The PDK used here is IHP SG13G2 with a modified .lib file: the timing, capacitance and power values were changed, while the .lef, .gds and wire RC files are unchanged. All results below are for the modified .lib, and differ from what the original PDK gives.

`src/rtl/mix_unpack_pkg.sv`:
```
// Shared widths, types and encodings for the mult/div unpack back end.
package mix_unpack_pkg;

    localparam int unsigned DW  = 16;
    localparam int unsigned AQW = 2 * DW + 1;

    typedef logic [DW-1:0] wsizeN;
    typedef logic [2*DW:0] waqsize;

    typedef enum logic [1:0] {
        IDLE = 2'd0,
        CAPT = 2'd1,
        FIX  = 2'd2,
        HOLD = 2'd3
    } unpack_state_e;

    localparam logic OP_MULT = 1'b0;
    localparam logic OP_DIV  = 1'b1;

endpackage

```
`src/rtl/twos_neg.sv`:
```
// Combinational conditional two's-complement negate, modulo 2^W.
module twos_neg #(
    parameter int unsigned W = 16
) (
    input  logic [W-1:0] din,
    input  logic         en,
    output logic [W-1:0] dout
);

    assign dout = en ? (~din + W'(1)) : din;

endmodule

```
`src/rtl/mix_unpack.sv`:
```
// Captures the final A:Q:Q-1 register, splits and sign-corrects it, and
// holds the result under a valid/ack handshake.
module mix_unpack #(
    parameter int unsigned DW = mix_unpack_pkg::DW
) (
    input  logic          clk,
    input  logic          rst,
    input  logic          start,
    input  logic          done,
    input  logic          op,
    input  logic          sign_a,
    input  logic          sign_b,
    input  logic          div0,
    input  logic [2*DW:0] aq_reg,
    input  logic          res_ack,
    output logic [DW-1:0] result_hi,
    output logic [DW-1:0] result_lo,
    output logic          res_valid,
    output logic          busy,
    output logic          error,
    output logic          overrun
);
    import mix_unpack_pkg::*;

    localparam int unsigned AQ_W = 2 * DW + 1;

    localparam logic [1:0] S_IDLE = IDLE;
    localparam logic [1:0] S_CAPT = CAPT;
    localparam logic [1:0] S_FIX  = FIX;
    localparam logic [1:0] S_HOLD = HOLD;

    logic [1:0]      state_q;
    logic [1:0]      state_d;
    logic            cap_en;
    logic            split_en;
    logic            fix_en;
    logic            ovr_set;
    logic            ack_take;

    // Guard bit aq_reg[0] is dropped at capture.
    logic [2*DW-1:0] aq_q;
    logic            op_q;
    logic            sign_a_q;
    logic            sign_b_q;
    logic            div0_q;
    logic [DW-1:0]   mag_hi_q;
    logic [DW-1:0]   mag_lo_q;
    logic [DW-1:0]   fix_hi;
    logic [DW-1:0]   fix_lo;
    logic            guard_unused;

    assign guard_unused = aq_reg[0];

    always_ff @(posedge clk) begin
        if (rst) begin
            state_q <= S_IDLE;
        end else begin
            state_q <= state_d;
        end
    end

    // start overrides every other event in every state.
    always_comb begin
        state_d  = state_q;
        cap_en   = 1'b0;
        split_en = 1'b0;
        fix_en   = 1'b0;
        ovr_set  = 1'b0;
        ack_take = 1'b0;
        if (start) begin
            state_d = S_IDLE;
        end else begin
            case (state_q)
                S_IDLE: begin
                    if (done) begin
                        cap_en  = 1'b1;
                        state_d = S_CAPT;
                    end
                end
                S_CAPT: begin
                    split_en = 1'b1;
                    state_d  = S_FIX;
                end
                S_FIX: begin
                    fix_en  = 1'b1;
                    state_d = S_HOLD;
                end
                S_HOLD: begin
                    ovr_set = done;
                    if (res_ack) begin
                        ack_take = 1'b1;
                        state_d  = S_IDLE;
                    end
                end
                default: state_d = S_IDLE;
            endcase
        end
    end

    // Remainder follows the dividend sign; quotient follows sign_a ^ sign_b.
    twos_neg #(.W(DW)) u_neg_hi (
        .din  (mag_hi_q),
        .en   ((op_q == OP_DIV) && sign_a_q),
        .dout (fix_hi)
    );

    twos_neg #(.W(DW)) u_neg_lo (
        .din  (mag_lo_q),
        .en   ((op_q == OP_DIV) && (sign_a_q ^ sign_b_q)),
        .dout (fix_lo)
    );

    always_ff @(posedge clk) begin
        if (rst) begin
            aq_q      <= '0;
            op_q      <= OP_MULT;
            sign_a_q  <= 1'b0;
            sign_b_q  <= 1'b0;
            div0_q    <= 1'b0;
            mag_hi_q  <= '0;
            mag_lo_q  <= '0;
            result_hi <= '0;
            result_lo <= '0;
            res_valid <= 1'b0;
            busy      <= 1'b0;
            error     <= 1'b0;
            overrun   <= 1'b0;
        end else begin
            busy <= (state_d != S_IDLE);
            if (cap_en) begin
                aq_q     <= aq_reg[AQ_W-1:1];
                op_q     <= op;
                sign_a_q <= sign_a;
                sign_b_q <= sign_b;
                div0_q   <= div0;
            end
            // Product and remainder/quotient share the same bit split.
            if (split_en) begin
                mag_hi_q <= aq_q[2*DW-1:DW];
                mag_lo_q <= aq_q[DW-1:0];
            end
            if (fix_en) begin
                result_hi <= div0_q ? '1 : fix_hi;
                result_lo <= div0_q ? '1 : fix_lo;
            end
            if (start) begin
                res_valid <= 1'b0;
                error     <= 1'b0;
                overrun   <= 1'b0;
            end else begin
                if (fix_en) begin
                    res_valid <= 1'b1;
                    error     <= div0_q;
                end else if (ack_take) begin
                    res_valid <= 1'b0;
                end
                if (ovr_set) begin
                    overrun <= 1'b1;
                end
            end
        end
    end

endmodule

```
`config.mk`:
```
export PLATFORM = ihp-sg13g2
export DESIGN_NAME = mix_unpack
export DESIGN_NICKNAME = d
export VERILOG_FILES = /design/src/rtl/mix_unpack_pkg.sv /design/src/rtl/twos_neg.sv /design/src/rtl/mix_unpack.sv
export SDC_FILE = /design/constraint.sdc
export NUM_CORES = 1
export LEC_CHECK = 0
export ABC_AREA = 0
export BUFFER_PORTS_ARGS = -buffer_cell sg13g2_buf_2
export CAP_MARGIN = 20
export CORE_MARGIN = 20
export CORE_UTILIZATION = 54
export DETAILED_ROUTE_END_ITERATION = 8
export GPL_TIMING_DRIVEN = 0
export LIB_FILES = /design/modified/sg13g2_stdcell_typ_1p20V_25C.lib
export PLACE_DENSITY_LB_ADDON = 0.15
export SETUP_SLACK_MARGIN = 0.2
export SYNTH_ARGS = -nofsm -noshare
export SYNTH_HDL_FRONTEND = slang
export SYNTH_SLANG_ARGS = --single-unit
```
`constraint.sdc`:
```
create_clock -name clk -period 1.1 [get_ports clk]
set_input_delay 0.11 -clock clk [delete_from_list [all_inputs] [get_ports clk]]
set_output_delay 0.11 -clock clk [all_outputs]
set_load 0.02 [all_outputs]
```
`ihp-sg13g2_excerpts/config.mk`:
```
# From ihp-sg13g2/config.mk (excerpt)
# A value set with ?= is a default, which the design's own settings replace.
export DONT_USE_CELLS += \
sg13g2_lgcp_1 \
sg13g2_sighold \
sg13g2_slgcp_1 \
sg13g2_dfrbp_2
export IO_PLACER_V ?= Metal2
export IO_PLACER_H ?= Metal3
export CORE_MARGIN ?= 17.5
export PLACE_DENSITY ?= 0.65
export MIN_ROUTING_LAYER    ?= Metal2
export MAX_ROUTING_LAYER    ?= Metal5
```
`ihp-sg13g2_excerpts/tech.lef`:
```
# From ihp-sg13g2/lef/sg13g2_tech.lef (excerpt)
LAYER Metal2
  TYPE ROUTING ;
  DIRECTION VERTICAL ;
  PITCH 0.48 ;
  WIDTH 0.20 ;
END Metal2
LAYER Metal3
  TYPE ROUTING ;
  DIRECTION HORIZONTAL ;
  PITCH 0.42 ;
  WIDTH 0.20 ;
END Metal3
LAYER Metal4
  TYPE ROUTING ;
  DIRECTION VERTICAL ;
  PITCH 0.48 ;
  WIDTH 0.20 ;
END Metal4
LAYER Metal5
  TYPE ROUTING ;
  DIRECTION HORIZONTAL ;
  PITCH 0.42 ;
  WIDTH 0.20 ;
END Metal5
# From ihp-sg13g2/lef/sg13g2_stdcell.lef (excerpt)
SITE CoreSite
  CLASS CORE ;
  SIZE 0.48 BY 3.78 ;
END CoreSite
```
`ihp-sg13g2_excerpts/setRC.tcl`:
```
# From ihp-sg13g2/setRC.tcl (excerpt)
# Resistance in kohm and capacitance in pF, per um of wire. Final timing uses extracted values instead.
set_layer_rc -layer Metal2 -resistance 2.53519E-03 -capacitance 1.69121E-04
set_layer_rc -layer Metal3 -resistance 1.54329E-03 -capacitance 1.82832E-04
set_layer_rc -layer Metal4 -resistance 6.31424E-04 -capacitance 1.66454E-04
set_layer_rc -layer Metal5 -resistance 6.84051E-04 -capacitance 8.57431E-05
set_wire_rc -signal -resistance 2.07259E-03 -capacitance 1.73072E-04
set_wire_rc -clock -resistance 2.48603E-03 -capacitance 1.44812E-04
```
`ihp-sg13g2_excerpts/modified/cells.lib`:
```
/* modified .lib (not the original values) */
/* An excerpt, not the whole library; the values are the modified ones that the flow read. Cells:
   for some kinds of gate, the type with the most total area after synthesis (run 1). Some cells of
   the worst setup path after layout (run 1) are included. Some of that path's arcs have their delay
   table, with only the index points near the path's slews and loads. Where several tables fit an
   arc's edges, the slowest sets its delay; tables that set no delay on this path are left out. The
   other tables are samples, cut to their first index points. Everything else is left out. */
/* /design/modified/sg13g2_stdcell_typ_1p20V_25C.lib (modified) */
library (sg13g2_stdcell_typ_1p20V_25C) {
  delay_model : table_lookup;
  capacitive_load_unit (1,pf);
  leakage_power_unit : "1pW";
  time_unit : "1ns";
  voltage_unit : "1V";
  nom_voltage : 1.2;
  power_lut_template (POWER_7x7ds1) {
    variable_1 : input_transition_time;
    variable_2 : total_output_net_capacitance;
  }
  lu_table_template (TIMING_DELAY_7x7ds1) {
    variable_1 : input_net_transition;
    variable_2 : total_output_net_capacitance;
  }
  power_lut_template (passive_POWER_7x1ds1) {
    variable_1 : input_transition_time;
  }
  cell (sg13g2_a21oi_1) {
    area : 9.072;
    cell_leakage_power : 68.6862;
    pin (Y) {
      direction : "output";
      function : "!((A1*A2)+B1)";
      max_capacitance : 0.3;
      internal_power () {
        related_pin : "B1";
        rise_power (POWER_7x7ds1) {
          index_1 ("0.0186, 0.0966, 0.174");
          index_2 ("0.001, 0.0234, 0.039");
          values ( \
            "0.00330717, 0.00396702, 0.00390615", \
            "0.00321951, 0.00360002, 0.00367084", \
            "0.00344661, 0.00348712, 0.00357487" \
          );
        }
      }
    }
    pin (A1) {
      direction : "input";
      capacitance : 0.00355643;
      rise_capacitance : 0.00352339;
      fall_capacitance : 0.00358947;
    }
    pin (A2) {
      direction : "input";
      capacitance : 0.0035984;
      rise_capacitance : 0.00365307;
      fall_capacitance : 0.00354373;
    }
    pin (B1) {
      direction : "input";
      capacitance : 0.00339638;
      rise_capacitance : 0.00347958;
      fall_capacitance : 0.00331319;
    }
  }
  cell (sg13g2_a221oi_1) {
    area : 14.5152;
    pin (Y) {
      direction : "output";
      function : "!((A1*A2)+(B1*B2)+C1)";
      max_capacitance : 0.3;
      timing () {
        related_pin : "B1";
        timing_sense : negative_unate;
        timing_type : combinational;
        when : "(A1 * !A2 * B2 * !C1)";
        cell_fall (TIMING_DELAY_7x7ds1) {
          index_1 ("0.0186, 0.0966");
          index_2 ("0.001, 0.0234, 0.039");
          values ( \
            "0.0379299, 0.116651, 0.170131", \
            "0.0641052, 0.15178, 0.205628" \
          );
        }
      }
    }
    pin (A1) {
      direction : "input";
      capacitance : 0.00350053;
      rise_capacitance : 0.00347067;
      fall_capacitance : 0.00353038;
    }
    pin (A2) {
      direction : "input";
      capacitance : 0.00354291;
      rise_capacitance : 0.0035999;
      fall_capacitance : 0.00348594;
    }
    pin (B1) {
      direction : "input";
      capacitance : 0.00345095;
      rise_capacitance : 0.00344113;
      fall_capacitance : 0.00346076;
    }
    pin (B2) {
      direction : "input";
      capacitance : 0.0035643;
      rise_capacitance : 0.00364059;
      fall_capacitance : 0.00348801;
    }
    pin (C1) {
      direction : "input";
      capacitance : 0.00336996;
      rise_capacitance : 0.00346138;
      fall_capacitance : 0.00327855;
    }
  }
  cell (sg13g2_and2_1) {
    area : 9.072;
    cell_leakage_power : 90.8226;
    pin (X) {
      direction : "output";
      function : "(A*B)";
      max_capacitance : 0.3;
      timing () {
        related_pin : "A";
        timing_sense : positive_unate;
        timing_type : combinational;
        cell_rise (TIMING_DELAY_7x7ds1) {
          index_1 ("0.0186, 0.0966, 0.174");
          index_2 ("0.001, 0.0234");
          values ( \
            "0.0583418, 0.118872", \
            "0.0866687, 0.148056", \
            "0.105258, 0.167372" \
          );
        }
      }
    }
    pin (A) {
      direction : "input";
      capacitance : 0.00325448;
      rise_capacitance : 0.00325679;
      fall_capacitance : 0.00325215;
    }
    pin (B) {
      direction : "input";
      capacitance : 0.00324623;
      rise_capacitance : 0.00331456;
      fall_capacitance : 0.00317791;
    }
  }
  cell (sg13g2_buf_1) {
    area : 7.2576;
    cell_leakage_power : 88.2536;
    pin (X) {
      direction : "output";
      function : "A";
      max_capacitance : 0.3;
    }
    pin (A) {
      direction : "input";
      capacitance : 0.00242183;
      rise_capacitance : 0.00245322;
      fall_capacitance : 0.00239043;
    }
  }
  cell (sg13g2_buf_8) {
    area : 23.5872;
    pin (X) {
      direction : "output";
      function : "A";
      max_capacitance : 2.4;
      timing () {
        related_pin : "A";
        timing_sense : positive_unate;
        timing_type : combinational;
        cell_rise (TIMING_DELAY_7x7ds1) {
          index_1 ("0.0186, 0.0966");
          index_2 ("0.001, 0.1872, 0.312");
          values ( \
            "0.0480485, 0.110691, 0.148417", \
            "0.0805635, 0.144218, 0.181815" \
          );
        }
        cell_fall (TIMING_DELAY_7x7ds1) {
          index_1 ("0.0186, 0.0966, 0.174");
          index_2 ("0.001, 0.1872");
          values ( \
            "0.0542151, 0.110582", \
            "0.0861703, 0.143578", \
            "0.107446, 0.166714" \
          );
        }
      }
    }
    pin (A) {
      direction : "input";
      capacitance : 0.00916538;
      rise_capacitance : 0.00931847;
      fall_capacitance : 0.00901231;
    }
  }
  cell (sg13g2_dfrbpq_1) {
    area : 48.9888;
    cell_leakage_power : 459.464;
    pin (Q) {
      direction : "output";
      function : "IQ";
      max_capacitance : 0.3;
      timing () {
        related_pin : "CLK";
        timing_sense : non_unate;
        timing_type : rising_edge;
        cell_rise (TIMING_DELAY_7x7ds1) {
          index_1 ("0.0186, 0.0966, 0.174");
          index_2 ("0.001, 0.0234");
          values ( \
            "0.106292, 0.150658", \
            "0.13184, 0.176597", \
            "0.149295, 0.19397" \
          );
        }
      }
    }
    pin (CLK) {
      direction : "input";
      capacitance : 0.00299125;
      rise_capacitance : 0.0032069;
      fall_capacitance : 0.00273967;
      internal_power () {
        rise_power (passive_POWER_7x1ds1) {
          index_1 ("0.0186, 0.0966, 0.174");
          values ( \
            "0.0163493, 0.0157775, 0.0158166" \
          );
        }
      }
    }
    pin (D) {
      direction : "input";
      capacitance : 0.00153319;
      rise_capacitance : 0.00152229;
      fall_capacitance : 0.0015441;
    }
    pin (RESET_B) {
      direction : "input";
      capacitance : 0.00549359;
      rise_capacitance : 0.00550432;
      fall_capacitance : 0.00548465;
    }
    ff (IQ,IQN) {
      clear : "RESET_B'";
      clocked_on : "CLK";
      next_state : "D";
    }
  }
  cell (sg13g2_inv_1) {
    area : 5.4432;
    cell_leakage_power : 29.6115;
    pin (Y) {
      direction : "output";
      function : "!(A)";
      max_capacitance : 0.3;
      timing () {
        related_pin : "A";
        timing_sense : negative_unate;
        timing_type : combinational;
        cell_rise (TIMING_DELAY_7x7ds1) {
          index_1 ("0.0186, 0.0966, 0.174");
          index_2 ("0.001, 0.0234");
          values ( \
            "0.0203591, 0.0840479", \
            "0.0394351, 0.126105", \
            "0.0489647, 0.15942" \
          );
        }
      }
    }
    pin (A) {
      direction : "input";
      capacitance : 0.00301082;
      rise_capacitance : 0.00306516;
      fall_capacitance : 0.0029565;
    }
  }
  cell (sg13g2_mux2_1) {
    area : 18.144;
    cell_leakage_power : 206.925;
    pin (X) {
      direction : "output";
      function : "(!S*A0)+(S*A1)";
      max_capacitance : 0.3;
      timing () {
        related_pin : "A0";
        timing_sense : positive_unate;
        timing_type : combinational;
        cell_rise (TIMING_DELAY_7x7ds1) {
          index_1 ("0.0186, 0.0966, 0.174");
          index_2 ("0.001, 0.0234, 0.039");
          values ( \
            "0.068431, 0.1296, 0.168049", \
            "0.0991918, 0.160649, 0.199182", \
            "0.120124, 0.182355, 0.221012" \
          );
        }
      }
    }
    pin (A0) {
      direction : "input";
      capacitance : 0.00289177;
      rise_capacitance : 0.00293593;
      fall_capacitance : 0.0028476;
    }
    pin (A1) {
      direction : "input";
      capacitance : 0.00299999;
      rise_capacitance : 0.00304398;
      fall_capacitance : 0.00295601;
    }
    pin (S) {
      direction : "input";
      capacitance : 0.00525232;
      rise_capacitance : 0.00530045;
      fall_capacitance : 0.00520419;
    }
  }
  cell (sg13g2_nand2_1) {
    area : 7.2576;
    cell_leakage_power : 38.1854;
    pin (Y) {
      direction : "output";
      function : "!(A*B)";
      max_capacitance : 0.3;
      internal_power () {
        related_pin : "B";
        rise_power (POWER_7x7ds1) {
          index_1 ("0.0186, 0.0966, 0.174");
          index_2 ("0.001, 0.0234, 0.039");
          values ( \
            "0.00297313, 0.00319801, 0.00316039", \
            "0.00274062, 0.00299052, 0.00299844", \
            "0.00291794, 0.00289653, 0.00295309" \
          );
        }
      }
    }
    pin (A) {
      direction : "input";
      capacitance : 0.00305909;
      rise_capacitance : 0.0031033;
      fall_capacitance : 0.00301487;
    }
    pin (B) {
      direction : "input";
      capacitance : 0.00315681;
      rise_capacitance : 0.00328179;
      fall_capacitance : 0.00303181;
    }
  }
  cell (sg13g2_nand2b_1) {
    area : 9.072;
    pin (Y) {
      direction : "output";
      function : "!(!A_N*B)";
      max_capacitance : 0.3;
      timing () {
        related_pin : "B";
        timing_sense : negative_unate;
        timing_type : combinational;
        cell_fall (TIMING_DELAY_7x7ds1) {
          index_1 ("0.0186, 0.0966, 0.174");
          index_2 ("0.001, 0.0234");
          values ( \
            "0.0317985, 0.111305", \
            "0.051382, 0.141091", \
            "0.0633578, 0.167018" \
          );
        }
      }
    }
    pin (A_N) {
      direction : "input";
      capacitance : 0.00237671;
      rise_capacitance : 0.00240843;
      fall_capacitance : 0.002345;
    }
    pin (B) {
      direction : "input";
      capacitance : 0.00320689;
      rise_capacitance : 0.00333233;
      fall_capacitance : 0.00308146;
    }
  }
  cell (sg13g2_nor2_1) {
    area : 7.2576;
    cell_leakage_power : 52.2418;
    pin (Y) {
      direction : "output";
      function : "!(A+B)";
      max_capacitance : 0.3;
    }
    pin (A) {
      direction : "input";
      capacitance : 0.00304068;
      rise_capacitance : 0.00301218;
      fall_capacitance : 0.00306918;
    }
    pin (B) {
      direction : "input";
      capacitance : 0.00291906;
      rise_capacitance : 0.00299277;
      fall_capacitance : 0.00284534;
    }
  }
  cell (sg13g2_nor2_2) {
    area : 10.8864;
    pin (Y) {
      direction : "output";
      function : "!(A+B)";
      max_capacitance : 0.3;
      timing () {
        related_pin : "B";
        timing_sense : negative_unate;
        timing_type : combinational;
        cell_rise (TIMING_DELAY_7x7ds1) {
          index_1 ("0.0186, 0.0966, 0.174");
          index_2 ("0.001, 0.0234");
          values ( \
            "0.0223638, 0.0715084", \
            "0.0371411, 0.0959342", \
            "0.0447451, 0.116361" \
          );
        }
      }
    }
    pin (A) {
      direction : "input";
      capacitance : 0.00580332;
      rise_capacitance : 0.0057576;
      fall_capacitance : 0.00584904;
    }
    pin (B) {
      direction : "input";
      capacitance : 0.00560432;
      rise_capacitance : 0.00575112;
      fall_capacitance : 0.00545751;
    }
  }
  cell (sg13g2_o21ai_1) {
    area : 9.072;
    cell_leakage_power : 78.5168;
    pin (Y) {
      direction : "output";
      function : "!((A1+A2)*B1)";
      max_capacitance : 0.3;
      timing () {
        related_pin : "A1";
        timing_sense : negative_unate;
        timing_type : combinational;
        cell_rise (TIMING_DELAY_7x7ds1) {
          index_1 ("0.0186, 0.0966");
          index_2 ("0.001, 0.0234");
          values ( \
            "0.0588205, 0.196792", \
            "0.0839065, 0.225308" \
          );
        }
      }
    }
    pin (A1) {
      direction : "input";
      capacitance : 0.00394471;
      rise_capacitance : 0.00405309;
      fall_capacitance : 0.00383634;
    }
    pin (A2) {
      direction : "input";
      capacitance : 0.0039085;
      rise_capacitance : 0.00412722;
      fall_capacitance : 0.00368978;
    }
    pin (B1) {
      direction : "input";
      capacitance : 0.00375527;
      rise_capacitance : 0.00386056;
      fall_capacitance : 0.00364998;
    }
  }
  cell (sg13g2_or4_1) {
    area : 14.5152;
    cell_leakage_power : 71.9832;
    pin (X) {
      direction : "output";
      function : "(A+B+C+D)";
      max_capacitance : 0.3;
      timing () {
        related_pin : "A";
        timing_sense : positive_unate;
        timing_type : combinational;
        cell_rise (TIMING_DELAY_7x7ds1) {
          index_1 ("0.0186, 0.0966, 0.174");
          index_2 ("0.001, 0.0234");
          values ( \
            "0.0412055, 0.0836865", \
            "0.0674843, 0.109872", \
            "0.0856434, 0.128784" \
          );
        }
      }
    }
    pin (A) {
      direction : "input";
      capacitance : 0.00269136;
      rise_capacitance : 0.00270506;
      fall_capacitance : 0.00267767;
    }
    pin (B) {
      direction : "input";
      capacitance : 0.00259704;
      rise_capacitance : 0.00263354;
      fall_capacitance : 0.00256054;
    }
    pin (C) {
      direction : "input";
      capacitance : 0.00256297;
      rise_capacitance : 0.00261598;
      fall_capacitance : 0.00250996;
    }
    pin (D) {
      direction : "input";
      capacitance : 0.00247758;
      rise_capacitance : 0.00258603;
      fall_capacitance : 0.00236913;
    }
  }
  cell (sg13g2_tiehi) {
    area : 7.2576;
    cell_leakage_power : 53.4208;
    pin (L_HI) {
      direction : "output";
      function : "1";
    }
  }
  cell (sg13g2_xnor2_1) {
    area : 14.5152;
    cell_leakage_power : 122.703;
    pin (Y) {
      direction : "output";
      function : "!(A^B)";
      max_capacitance : 0.3;
      timing () {
        related_pin : "A";
        timing_sense : non_unate;
        timing_type : combinational;
        cell_rise (TIMING_DELAY_7x7ds1) {
          index_1 ("0.0186, 0.0966, 0.174");
          index_2 ("0.001, 0.0234, 0.039");
          values ( \
            "0.0429729, 0.147268, 0.218314", \
            "0.0647309, 0.172681, 0.244014", \
            "0.0782473, 0.19463, 0.26658" \
          );
        }
      }
    }
    pin (A) {
      direction : "input";
      capacitance : 0.00556557;
      rise_capacitance : 0.00559843;
      fall_capacitance : 0.00553271;
    }
    pin (B) {
      direction : "input";
      capacitance : 0.00503743;
      rise_capacitance : 0.00505851;
      fall_capacitance : 0.00501634;
    }
  }
}
```
Results with the modified .lib:
Use of the excerpt's cells after synthesis (run 1)
{"lib_cell": "dfrbpq_1", "count": 106, "area_um2": 5192.8}
{"lib_cell": "nand2_1", "count": 143, "area_um2": 1037.8}
{"lib_cell": "a21oi_1", "count": 86, "area_um2": 780.2}
{"lib_cell": "a221oi_1", "count": 27, "area_um2": 391.9}
{"lib_cell": "xnor2_1", "count": 25, "area_um2": 362.9}
{"lib_cell": "buf_1", "count": 28, "area_um2": 203.2}
{"lib_cell": "inv_1", "count": 34, "area_um2": 185.1}
{"lib_cell": "nor2_1", "count": 25, "area_um2": 181.4}
{"lib_cell": "or4_1", "count": 4, "area_um2": 58.1}
{"lib_cell": "and2_1", "count": 4, "area_um2": 36.3}
{"lib_cell": "mux2_1", "count": 1, "area_um2": 18.1}
{"lib_cell": "nand2b_1", "count": 2, "area_um2": 18.1}
{"lib_cell": "o21ai_1", "count": 2, "area_um2": 18.1}
{"lib_cell": "tiehi", "count": 1, "area_um2": 7.3}
{"lib_cell": "other types (13)", "count": 57, "area_um2": 627.7}
{"lib_cell": "all cells", "count": 545, "area_um2": 9119.1}

Worst setup path after layout (run 1), arc by arc
With extracted wires. A load is pins plus wire; the timer also models wire resistance, so a delay can differ from the table's value at that load.
{"block": "layout_path_start", "kind": "reg-to-reg", "launch_clk_at_ns": 0.2920}
{"lib_cell": "dfrbpq_1", "arc": "CLK -> Q", "edges": "rise -> rise", "wire_delay_in_ns": 0.0000, "input_slew_ns": 0.0315, "fanout": 1, "output_load_pF": 0.0139, "cell_delay_ns": 0.1361}
{"lib_cell": "buf_8", "arc": "A -> X", "edges": "rise -> rise", "wire_delay_in_ns": 0.0002, "input_slew_ns": 0.0443, "fanout": 2, "output_load_pF": 0.0291, "cell_delay_ns": 0.0680}
{"lib_cell": "buf_16", "arc": "A -> X", "edges": "rise -> rise", "wire_delay_in_ns": 0.0008, "input_slew_ns": 0.0243, "fanout": 5, "output_load_pF": 0.0242, "cell_delay_ns": 0.0544}
{"lib_cell": "nor2b_2", "arc": "B_N -> Y", "edges": "rise -> rise", "wire_delay_in_ns": 0.0003, "input_slew_ns": 0.0173, "fanout": 2, "output_load_pF": 0.0079, "cell_delay_ns": 0.0707}
{"lib_cell": "nand2b_1", "arc": "B -> Y", "edges": "rise -> fall", "wire_delay_in_ns": 0.0000, "input_slew_ns": 0.0373, "fanout": 1, "output_load_pF": 0.0102, "cell_delay_ns": 0.0700}
{"lib_cell": "buf_8", "arc": "A -> X", "edges": "fall -> fall", "wire_delay_in_ns": 0.0001, "input_slew_ns": 0.0602, "fanout": 5, "output_load_pF": 0.0388, "cell_delay_ns": 0.0824}
{"lib_cell": "nor2_2", "arc": "B -> Y", "edges": "fall -> rise", "wire_delay_in_ns": 0.0010, "input_slew_ns": 0.0261, "fanout": 1, "output_load_pF": 0.0171, "cell_delay_ns": 0.0596}
{"lib_cell": "buf_8", "arc": "A -> X", "edges": "rise -> rise", "wire_delay_in_ns": 0.0004, "input_slew_ns": 0.0678, "fanout": 2, "output_load_pF": 0.0386, "cell_delay_ns": 0.0809}
{"lib_cell": "buf_16", "arc": "A -> X", "edges": "rise -> rise", "wire_delay_in_ns": 0.0013, "input_slew_ns": 0.0288, "fanout": 2, "output_load_pF": 0.0353, "cell_delay_ns": 0.0580}
{"lib_cell": "buf_16", "arc": "A -> X", "edges": "rise -> rise", "wire_delay_in_ns": 0.0013, "input_slew_ns": 0.0197, "fanout": 3, "output_load_pF": 0.0337, "cell_delay_ns": 0.0540}
{"lib_cell": "buf_16", "arc": "A -> X", "edges": "rise -> rise", "wire_delay_in_ns": 0.0004, "input_slew_ns": 0.0190, "fanout": 8, "output_load_pF": 0.0357, "cell_delay_ns": 0.0542}
{"lib_cell": "a221oi_1", "arc": "B1 -> Y", "edges": "rise -> fall", "wire_delay_in_ns": 0.0002, "input_slew_ns": 0.0194, "fanout": 1, "output_load_pF": 0.0041, "cell_delay_ns": 0.0491}
{"block": "layout_path_end", "t_arrival_ns": 1.1356, "required_ns": 1.3068, "slack_ns": 0.1712}

Results with the modified .lib:
==> results of run 1 <==
## worst max-delay path, stage by stage, from the launching register on
cell	delay, ns
dfrbpq_1	0.14
buf_8	0.07
buf_16	0.05
nor2b_2	0.07
nand2b_1	0.07
buf_8	0.08
nor2_2	0.06
buf_8	0.08
buf_16	0.06
buf_16	0.05
buf_16	0.05
a221oi_1	0.05
## worst max path at each step
stage                     to        start  slack, ns
6_report        result_hi[7]   state_q[1]       0.17
5_1_grt         result_hi[7]   state_q[1]       0.13
4_1_cts             aq_q[10]   state_q[1]       0.17
3_5_place_dp   result_hi[12]   state_q[1]      -0.23
3_3_place_gp   result_lo[15]  mag_lo_q[0]       0.12
2_1_floorplan  result_lo[12]  mag_lo_q[0]       0.25
## flip-flops by register name, summed over array words and instances, names as in the netlist, 2 cells and up
name,flops
state_q,2
mag_hi_q,16
result_lo,16
aq_q,32
result_hi,16
mag_lo_q,16
## cells in the final DEF (no fill, tap or decap), types with 6 or more instances in the layout
cell,instances
tiehi,106
a221oi_1,27
dfrbpq_1,103
xnor2_1,25
buf_8,34
dlygate4sd3_1,38
inv_1,39
nand2_2,7
buf_4,8
buf_2,92
xor2_1,6
nor3_1,15
nand2_1,136
a21oi_1,82
buf_1,45
nor2_1,23
## cell families after synthesis
kind of cell	Yosys count	synth area share, %
other cells	1	0.07959
buf+inv	76	5.949
simple gates	214	18.72
mux	1	0.1990
flops	106	56.94
xor+xnor	31	4.934
compound gates	116	13.17
## cells in the mapped netlist
| master | number | area, um2 |
|---|---|---|
| buf_1 | 28 | 203.2 |
| a21oi_1 | 86 | 780.2 |
| buf_2 | 9 | 81.65 |
| buf_4 | 5 | 72.58 |
| a22oi_1 | 1 | 10.85 |
| mux2_1 | 1 | 18.14 |
| nor2b_1 | 4 | 36.29 |
| inv_1 | 34 | 185.1 |
| nor3_1 | 16 | 145.2 |
| a221oi_1 | 27 | 391.9 |
| xnor2_1 | 25 | 362.9 |
| nor3_2 | 1 | 16.33 |
| or4_1 | 4 | 58.06 |
| nand2b_1 | 2 | 18.14 |
| nand2_1 | 143 | 1038 |
| tiehi | 1 | 7.258 |
| nor2_1 | 25 | 181.4 |
| and2_1 | 4 | 36.29 |
| or3_1 | 3 | 38.10 |
| nand3b_1 | 1 | 12.70 |
| o21ai_1 | 2 | 18.14 |
| nor4_1 | 5 | 54.43 |
| xor2_1 | 6 | 87.09 |
| or3_2 | 1 | 14.52 |
| dfrbpq_1 | 106 | 5193 |
| nand3_1 | 4 | 36.29 |
| nor4_2 | 1 | 21.77 |
## layout make-up
cell class / count / area [um2] / area share [%]
plain buffers: 42 / 493.5 / 3.938
clock buffers: 17 / 391.9 / 3.127
clock inverters: 6 / 32.66 / 0.2606
inverters: 34 / 186.9 / 1.491
multi-input cells: 362 / 3464 / 27.64
flip-flops and latches: 106 / 5198 / 41.48
tie cells: 106 / 769.3 / 6.139
repair buffers: 162 / 1996 / 15.93
## layer usage
layer | wire, um | part of all wire [%]
Metal5 | 0 | 0
Metal4 | 958 | 5.1
Metal3 | 7235 | 38
Metal2 | 10640 | 56
## power by group through the flow
stage	sequential, mW	clock (mW)	combinational (mW)
after floorplan	7.99	0	0.230
after global placement	7.99	0	0.354
after detailed placement	7.99	0	0.390
after CTS	7.91	2.28	0.530
after global routing	7.92	2.41	0.654
final	7.92	2.24	0.606
## through the flow
stage	utilization (%)	setup WS, ns	TNS, ns	power, mW	cells
floorplan	-	0.2524	0	8.222	650
global placement	65.33	0.1244	0	8.340	725
detailed placement	66.81	-0.2311	-4.285	8.379	758
CTS	75.78	0.1734	0	10.72	830
global route	77.52	0.1302	0	10.98	835
finish	77.52	0.1712	0	10.77	835
## what timing repair did
item                                    in CTS  in global routing
pin swaps                                    4                  8
resized for setup                           54                 37
hold buffers                                38                  0
setup buffers                               11                  4
endpoints found under the setup margin      90                 78
hold endpoints to repair                    42                  0
==> out/qor.csv, run 1 <==
stage,metric,value,unit
outcome,outcome,"complete, but fails checks",
outcome,failed_checks,max-fanout violations,
hold_path,hold_class,in2reg,
power_and_ir_drop,swShare,11.79,%
final_layout,antenna_cells,0,
setup_path,rrSetupSlack,0.17,ns
setup_path,r2r-start,state_q[1],
clock_tree,cts_buffer_depth,2,
logic_synthesis,ys_seq_area_share,56.94,%
global_route,antenna_found_initial,0,
logic_synthesis,yosysUniqueCellTypes,27,
power_and_ir_drop,p_switching,1.270,mW
floorplan,die_area,0.02888,mm2
route,route.vias.total,4540,
sta,rsz0062_at_grt,true,
clock_tree,clock-root-buffer,buf_4,
clock_tree,numClockSinks,106,
final_layout,drive_above_1_share,19.40,%
logic_synthesis,syn_inst,545,
global_route,metal3_usage,12.35,%
sta,setup_viol,0,
hold_path,hold_depth,4,
floorplan,nWellTaps,0,
power_and_ir_drop,p_leak,270.1,nW
setup_path,path_class,reg2reg,
floorplan,initial_utilization,56.41,%
placed_design,dpl_cell_area,0.01080,mm2
sta,hold_viol_final,0,
final_layout,nets,873,
final_layout,fillers,651,
sta,slew_headroom,92.91,%
power_and_ir_drop,peakVddDrop,8.671,mV
power_and_ir_drop,clockPowerShare,20.8,%
logic_synthesis,synth.cell_area,0.009119,mm2
floorplan,die_w,170.0,um
flow_run,drv_cap,0,
power_and_ir_drop,p_int,9.499,mW
clock_tree,cts.clk_slew.worst_paths,0.03,ns
sta,fin_hold_ws,0.01906,ns
floorplan,core,0.01617,mm2
hold_path,min_from,res_ack,
clock_tree,cts_buffers,17,
global_route,top_usage_layer,Metal2,
setup_path,required,1.31,ns
route,drt_wl_total,18830,um
logic_synthesis,avgSynthCellArea,16.73,um2
setup_path,r2r-end,result_hi[7],
sta,fin_crit_sh,84.43,%
sta,drv_fanout,1,
route,wire_per_inst,22.56,um
global_route,gr-total-overflow,0,
placed_design,gp_congestion,0.5063,
setup_path,cp-end-kind,flop,
sta,fmax,1077,MHz
route,vias_per_cell,5.437,
setup_path,crit_path_start_kind,flop,
setup_path,ff2ff_path_depth,11,
final_layout,finish.instance_area,0.01253,mm2
sta,worst_clock_skew,0.002984,ns
power_and_ir_drop,p_comb_share,5.6,%
route,drt-initial-drc-count,242,
sta,tightest_slew,0.1777,ns
global_route,track_usage,8.731,%
hold_path,min_to,res_valid,
floorplan,die_h,170.0,um
global_route,grt_max_degree,17,
setup_path,arrival,1.14,ns
power_and_ir_drop,seq_power_share,73.5,%
sta,period_needed,0.9288,ns
global_route,grtUsagemetal2,24.01,%
global_route,grt_pass1_vias,4502,
floorplan,num_io_pins,78,
clock_tree,clk_latency,0.29,ns
placed_design,dp_hpwl,13590,um
global_route,use_metal4,0,%
floorplan,num_rows,33,
route,drc,0,
clock_tree,htreeDepth,4,
logic_synthesis,ys_ff_latch,106,
route,firstDrtPassIters,4,
power_and_ir_drop,power.density,859.3,mW/mm2
final_layout,syn2layout_area_growth,37.43,%
route,ant_nets,0,
setup_path,cp_max_fo,8,
logic_synthesis,synth_warnings,1,
sta,slew_viol_final,0,
clock_tree,cts_tree,built,
placed_design,place.port_buffers,75,
global_route,grt_pass1_wl,28730,um
(Power assumes the default switching activity.)
==> run 2, diff against run 1 <==
--- a/config.mk
+++ b/config.mk
@@ -9,7 +9,7 @@
 export BUFFER_PORTS_ARGS = -buffer_cell sg13g2_buf_2
 export CAP_MARGIN = 20
 export CORE_MARGIN = 20
-export CORE_UTILIZATION = 54
+export CORE_UTILIZATION = 51
 export DETAILED_ROUTE_END_ITERATION = 8
 export GPL_TIMING_DRIVEN = 0
 export LIB_FILES = /design/modified/sg13g2_stdcell_typ_1p20V_25C.lib
==> constraint.sdc (replaced) <==
create_clock -name clk -period 0.8 [get_ports clk]
set_input_delay 0.08 -clock clk [delete_from_list [all_inputs] [get_ports clk]]
set_output_delay 0.08 -clock clk [all_outputs]
set_load 0.02 [all_outputs]
Results with the modified .lib:
==> run 2 against run 1 <==
  * The run ends with max-fanout violations, negative setup slack unresolved
  * Die area up 4.5%
  * Sequential power up 38%
  * Final area up 27%
  * Cell count up 8.1%
  * Global-route usage up 1.4 points
  * Register-to-register slack worse by 0.41 ns
  * Via count up 23%
  * Total power up 47%
  * Clock skew up 0.0061 ns
  * Critical path type unchanged
  * Largest power group unchanged
==> out/qor.csv, run 2 (synthesized netlist as in run 1, its figures left out) <==
stage,metric,value,unit,change
outcome,outcome,"complete, but fails checks",,
outcome,failed_checks,"max-fanout violations, negative setup slack",,
setup_path,cp_top_family,buffers and inverters,,
floorplan,num_rows,34,,+3.0%
route,route.top_layer_used,Metal5,,
clock_tree,numClockSinks,106,,unchanged
route,wl_metal2,16200,um,+52%
floorplan,die_h,173.7,um,+2.2%
final_layout,final_common_cell,nand2_2,,
final_layout,largest_register,aq_q,,
floorplan,core,0.01715,mm2,+6.1%
hold_path,min_to,result_hi[15],,
setup_path,required,0.99,ns,-0.32 ns
global_route,antenna_found_initial,0,,unchanged
sta,fin_crit_sh,129.5,%,+45 points
hold_path,hold_class,in2reg,,
route,drt_wl_total,30010,um,+59%
global_route,gr-total-overflow,0,,unchanged
setup_path,crit_chain,"buf_8, buf_16, nor2b_2, nand2b_1, buf_8, nor2_2, buf_8, buf_16, buf_16, buf_16, a221oi_1",,
setup_path,ff2ff_path_depth,11,,unchanged
global_route,grt_pass1_vias,4987,,+11%
final_layout,fillers,316,,-51%
hold_path,hold_depth,4,,unchanged
clock_tree,cts.clk_slew.worst_paths,0.04,ns,about the same
final_layout,final_cells,903,,+8.1%
route,drt-initial-drc-count,517,,+110%
final_layout,multi_input_area,0.004287,mm2,+24%
power_and_ir_drop,p_leak,230.0,nW,-15%
setup_path,r2r-end,result_lo[11],,
final_layout,seq_area,0.005267,mm2,+1.3%
final_layout,syn2layout_area_growth,75.09,%,
route,wl_metal4,3183,um,+230%
placed_design,place_ws,-0.5796,ns,-0.3485 ns
placed_design,place.port_buffers,75,,unchanged
global_route,grt_max_degree,17,,unchanged
final_layout,finish.instance_area,0.01597,mm2,+27%
setup_path,rrSetupSlack,-0.24,ns,-0.41 ns
sta,rsz0062_at_grt,true,,
route,metal3_length,10620,um,+47%
sta,worst_clock_skew,0.009126,ns,+0.006142 ns
setup_path,worst_path_max_delay_cell,a221oi_1,,
setup_path,crit_path_start_kind,flop,,
route,wire_per_inst,33.23,um,+47%
setup_path,r2r-start,state_q[1],,
final_layout,final_cell_mix,"nand2_2, tiehi, buf_8, buf_1, dfrbpq_1",,
power_and_ir_drop,power.density,988.4,mW/mm2,+15%
route,vias_per_cell,6.188,,+14%
route,firstDrtPassIters,5,,+1
clock_tree,cts_buffers,17,,unchanged
clock_tree,clock-root-buffer,buf_4,,
setup_path,slowest_delay,0.17,ns,+0.03 ns
setup_path,path_class,reg2reg,,
placed_design,gp_congestion,0.5153,,+1.8%
floorplan,initial_utilization,53.17,%,-3.2 points
power_and_ir_drop,peakVddDrop,13.19,mV,+52%
global_route,grt_pass1_wl,34600,um,+20%
route,route.vias.total,5588,,+23%
final_layout,drive_above_1_share,47.07,%,+28 points
placed_design,place_inst,759,,+0.13%
hold_path,min_from,rst,,
placed_design,dpl_cell_area,0.01153,mm2,+6.7%
final_layout,largest_reg_flops,32,,unchanged
flow_run,drv_cap,0,,unchanged
clock_tree,cts_buffer_depth,2,,unchanged
clock_tree,htreeDepth,4,,unchanged
sta,slew_viol_final,0,,unchanged
sta,period_needed,1.036,ns,+0.1069 ns
global_route,track_usage,10.11,%,+1.4 points
sta,drv_fanout,1,,unchanged
setup_path,arrival,1.22,ns,+0.08 ns
route,ant_nets,0,,unchanged
floorplan,nWellTaps,0,,unchanged
setup_path,cp_num_buf_inv,7,,unchanged
clock_tree,cts_tree,built,,
sta,tightest_slew,0.2673,ns,+0.08957 ns
sta,fmax,965.6,MHz,-10%
power_and_ir_drop,p_total,15.78,mW,+47%
sta,setup_viol,102,,+102
sta,tns,-13.31,ns,-13.31 ns
setup_path,cp_max_fo,8,,unchanged
final_layout,nets,933,,+6.9%
sta,slew_headroom,89.34,%,-3.6 points
floorplan,die_w,173.7,um,+2.2%
sta,hold_viol_final,0,,unchanged
route,drc,0,,unchanged
floorplan,die_area,0.03018,mm2,+4.5%
sta,fin_ws,-0.2356,ns,-0.4069 ns
setup_path,crit_top_cell,buf_16,,
clock_tree,clk_latency,0.30,ns,about the same
floorplan,num_io_pins,78,,unchanged
setup_path,cp-end-kind,flop,,
final_layout,antenna_cells,0,,unchanged
placed_design,dp_hpwl,14200,um,+4.5%
run 2: cell types whose count changed in the layout (fill, tap and decap cells not counted), sizes merged:
cell and delta:
buf +64, dlygate4sd3 +4
run 2: layer usage:
layer	global-route usage [%]	vias up
Metal5	0	-
Metal2	28.79	2710
Metal4	0.2388	2
Metal1	-	2508
Metal3	13.34	368
run 2: how the worst max path moves through the flow:
stage | start | endpoint | cells after the start
2_1_floorplan | mag_lo_q[0] | result_lo[10] | 6
3_3_place_gp | mag_lo_q[0] | result_lo[14] | 6
3_5_place_dp | state_q[1] | div0_q | 9
4_1_cts | state_q[1] | result_hi[6] | 11
5_1_grt | state_q[1] | result_lo[11] | 11
6_report | state_q[1] | result_lo[11] | 11
run 2: where the power goes:
part	total (mW)	switching [mW]	internal (mW)
registers	10.9	0.0737	10.9
logic	1.41	0.598	0.807
clock network	3.45	1.54	1.91
run 2: metrics by stage:
stage,utilization (%),hold WS (ns)
floorplan,-,0.1557
global placement,65.76,0.2003
detailed placement,67.20,0.2015
CTS,84.80,0.008222
global route,93.10,0.1042
finish,93.10,0.1134
run 2: layout make-up:
cell class / instances / area share (%)
clock inverters: 6 / 0.2045
repair buffers: 222 / 24.64
multi-input cells: 362 / 26.85
plain buffers: 42 / 6.489
tie cells: 106 / 4.818
clock buffers: 25 / 2.818
inverters: 34 / 1.193
flip-flops and latches: 106 / 32.99
run 2: repair_timing:
item,4_1_cts,5_1_grt
hold endpoints to repair,42,3
resized for setup,191,155
hold buffers,41,1
pin swaps,59,40
setup endpoints to repair,129,139
setup buffers,35,36
run 2: worst reg2reg max path, stage delays in order, from the launching register on:
cell and delay (ns):
dfrbpq_2 0.13, buf_8 0.06, buf_16 0.06, nor2b_2 0.06
nand2b_1 0.05, buf_8 0.09, nor2_2 0.04, buf_8 0.08
buf_16 0.06, buf_16 0.06, buf_16 0.06, a221oi_1 0.18
==> run 3, diff against run 2 <==
--- a/config.mk
+++ b/config.mk
@@ -9,7 +9,7 @@
 export BUFFER_PORTS_ARGS = -buffer_cell sg13g2_buf_2
 export CAP_MARGIN = 20
 export CORE_MARGIN = 20
-export CORE_UTILIZATION = 51
+export CORE_UTILIZATION = 50
 export DETAILED_ROUTE_END_ITERATION = 8
 export GPL_TIMING_DRIVEN = 0
 export LIB_FILES = /design/modified/sg13g2_stdcell_typ_1p20V_25C.lib
@@ -18,3 +18,4 @@
 export SYNTH_ARGS = -nofsm -noshare
 export SYNTH_HDL_FRONTEND = slang
 export SYNTH_SLANG_ARGS = --single-unit
+export TNS_END_PERCENT = 100
Results with the modified .lib:
==> run 3 against run 2 <==
  * The flow still finishes with violations (max-fanout violations, negative setup slack)
  * Sequential cell count is the same
  * Clock skew down 0.0051 ns
  * Wire length is 24% lower
  * Cell count decreased by 2.0%
  * Non-clock buffer count decreased by 19
  * Register-to-register slack better by 0.10 ns
  * Die area increased by 1.5%
  * Via count down 13%
  * Sequential power barely moved
  * Core utilization shrank 9.4 points
  * Critical path type unchanged
  * Critical endpoint is now sign_a_q
  * Largest cell class unchanged
==> out/qor.csv, run 3 (synthesized netlist as in run 1, its figures left out) <==
stage,metric,value,unit,change
outcome,outcome,"complete, but fails checks",,
outcome,failed_checks,"max-fanout violations, negative setup slack",,
sta,setup_viol,77,,-25%
global_route,grt_pass1_wl,32690,um,-5.5%
setup_path,critPathCapture,sign_a_q,,
setup_path,ff2ff_path_depth,10,,-1
setup_path,crit_top_cell,buf_8,,
floorplan,die_area,0.03064,mm2,+1.5%
clock_tree,clock-root-buffer,buf_4,,
setup_path,crit_path_start_kind,flop,,
sta,slew_headroom,90.93,%,+1.6 points
power_and_ir_drop,p_switching,1.961,mW,-11%
clock_tree,cts_buffer_depth,2,,unchanged
sta,worst_clock_skew,0.003989,ns,-0.005137 ns
final_layout,largest_reg_flops,32,,unchanged
clock_tree,cts_tree,built,,
placed_design,gp_congestion,0.5105,,-0.93%
final_layout,finish.instance_area,0.01494,mm2,-6.4%
final_layout,final_common_cell,tiehi,,
setup_path,required,1.01,ns,+0.02 ns
final_layout,final_cell_mix,"tiehi, nand2_2, buf_8, buf_1, dfrbpq_1",,
sta,rsz0062_at_grt,true,,
final_layout,nets,914,,-2.0%
clock_tree,htreeDepth,4,,unchanged
setup_path,arrival,1.14,ns,-0.08 ns
final_layout,largest_register,aq_q,,
final_layout,drive_above_1_share,39.55,%,-7.5 points
setup_path,cp_max_fo,8,,unchanged
power_and_ir_drop,p_total,15.44,mW,-2.2%
setup_path,cp_num_buf_inv,6,,-1
flow_run,drv_cap,0,,unchanged
final_layout,antenna_cells,0,,unchanged
final_layout,syn2layout_area_growth,63.81,%,
floorplan,num_rows,35,,+2.9%
route,drt-initial-drc-count,298,,-42%
setup_path,r2r-start,state_q[1],,
route,ant_nets,0,,unchanged
global_route,grt_pass1_vias,4776,,-4.2%
power_and_ir_drop,p_leak,281.0,nW,+22%
clock_tree,clk_latency,0.30,ns,about the same
route,drc,0,,unchanged
sta,tightest_slew,0.2273,ns,-0.03996 ns
clock_tree,cts_buffers,17,,unchanged
sta,fin_crit_sh,116.9,%,-13 points
sta,fin_ws,-0.1351,ns,+0.1005 ns
setup_path,path_class,reg2reg,,
power_and_ir_drop,seq_power_share,70.8,%,+1.5 points
floorplan,nWellTaps,0,,unchanged
route,wire_per_inst,25.66,um,-23%
floorplan,num_io_pins,78,,unchanged
sta,drv_fanout,1,,unchanged
route,vias_per_cell,5.498,,-11%
setup_path,cp-end-kind,flop,,
placed_design,place_inst,759,,unchanged
setup_path,r2r-end,sign_a_q,,
sta,period_needed,0.9351,ns,-0.1005 ns
clock_tree,cts.clk_slew.worst_paths,0.03,ns,about the same
route,firstDrtPassIters,4,,-1
final_layout,final_cells,885,,-2.0%
global_route,grt_max_degree,17,,unchanged
global_route,track_usage,9.392,%,-0.72 points
power_and_ir_drop,peakVddDrop,9.040,mV,-31%
sta,slew_viol_final,0,,unchanged
setup_path,cp_top_family,buffers and inverters,,
sta,hold_viol_final,0,,unchanged
floorplan,core,0.01784,mm2,+4.1%
floorplan,die_w,175.1,um,+0.77%
sta,fin_hold_ws,0.03193,ns,-0.08143 ns
power_and_ir_drop,p_int,13.48,mW,-0.71%
power_and_ir_drop,clockPowerShare,21.6,%,-0.2 points
power_and_ir_drop,power.density,1033,mW/mm2,+4.6%
setup_path,slowest_delay,0.13,ns,-0.04 ns
floorplan,die_h,175.1,um,+0.77%
global_route,antenna_found_initial,0,,unchanged
placed_design,dp_hpwl,14720,um,+3.7%
sta,fmax,1069,MHz,+11%
placed_design,place.port_buffers,75,,unchanged
global_route,gr-total-overflow,0,,unchanged
route,route.vias.total,4866,,-13%
setup_path,worst_path_max_delay_cell,dfrbpq_2,,
setup_path,cp_num_cells,10,,-1
clock_tree,numClockSinks,106,,unchanged
power_and_ir_drop,p_comb_share,7.7,%,-1.2 points
setup_path,crit_chain,"buf_8, buf_1, nor2_2, nand3b_1, buf_4, buf_16, buf_8, buf_8, nand2_1, a21oi_1",,
power_and_ir_drop,swShare,12.70,%,-1.3 points
setup_path,critPathLaunch,state_q[1],,
setup_path,rrSetupSlack,-0.14,ns,+0.10 ns
hold_path,hold_class,in2reg,,
floorplan,initial_utilization,51.10,%,-2.1 points
placed_design,dpl_cell_area,0.01153,mm2,unchanged
route,drt_wl_total,22710,um,-24%
## run 3: cell count changes in the layout (fill, tap and decap cells not counted), sizes merged
| cell | before | now |
|---|---|---|
| dlygate4sd3 | 42 | 41 |
| buf | 247 | 230 |
## run 3: cell type report
class / count / area (um2)
Sequential cell: 106 / 5271
Multi-Input combinational cell: 362 / 4013
Timing Repair Buffer: 203 / 3346
Fill cell: 594 / 2907
Buffer: 42 / 858.2
Tie cell: 106 / 769.3
Clock buffer: 26 / 457.2
Inverter: 34 / 190.5
Clock inverter: 6 / 32.66
## run 3: layer usage
metal	wire (um)	track usage [%]
Metal5	30	0
Metal4	1305	0.1771
Metal3	8374	12.85
Metal2	13000	26.20
## run 3: power groups by stage
stage	sequential, mW	combinational (mW)	clock, mW
after floorplan	11.0	0.438	0
after global placement	11.0	0.623	0
after detailed placement	11.0	0.678	0
after CTS	10.9	1.07	3.37
after global routing	10.9	1.25	3.57
final	10.9	1.18	3.33
## run 3: worst reg2reg max path: stages, from the launching register on
cell,delay [ns]
dfrbpq_2,0.13
buf_8,0.06
buf_1,0.07
nor2_2,0.05
nand3b_1,0.12
buf_4,0.10
buf_16,0.07
buf_8,0.07
buf_8,0.07
nand2_1,0.04
a21oi_1,0.06
## run 3: worst min path at each step
| stage | from | end | depth (start not counted) |
|---|---|---|---|
| detailed placement | result_lo[3] | result_lo[3] | 2 |
| global route | start | res_valid | 3 |
| finish | start | res_valid | 3 |
| global placement | result_lo[3] | result_lo[3] | 2 |
| CTS | start | state_q[0] | 3 |
| floorplan | aq_reg[16] | aq_q[15] | 2 |
## run 3: stage by stage
step / utilization, % / setup TNS, ns / setup slack [ns]
CTS: 79.67 / -2.952 / -0.1138
global placement: 63.20 / -0.7762 / -0.1420
global route: 83.71 / -8.881 / -0.1936
detailed placement: 64.59 / -34.84 / -0.6088
floorplan: - / -0.1013 / -0.01743
finish: 83.71 / -6.018 / -0.1351
## run 3: timing repair
action | 4_1_cts | 5_1_grt
pin swaps | 47 | 44
setup endpoints to repair | 126 | 138
resized for setup | 174 | 74
hold endpoints to repair | 42 | 1
setup buffers | 23 | 30
hold buffers | 40 | 1
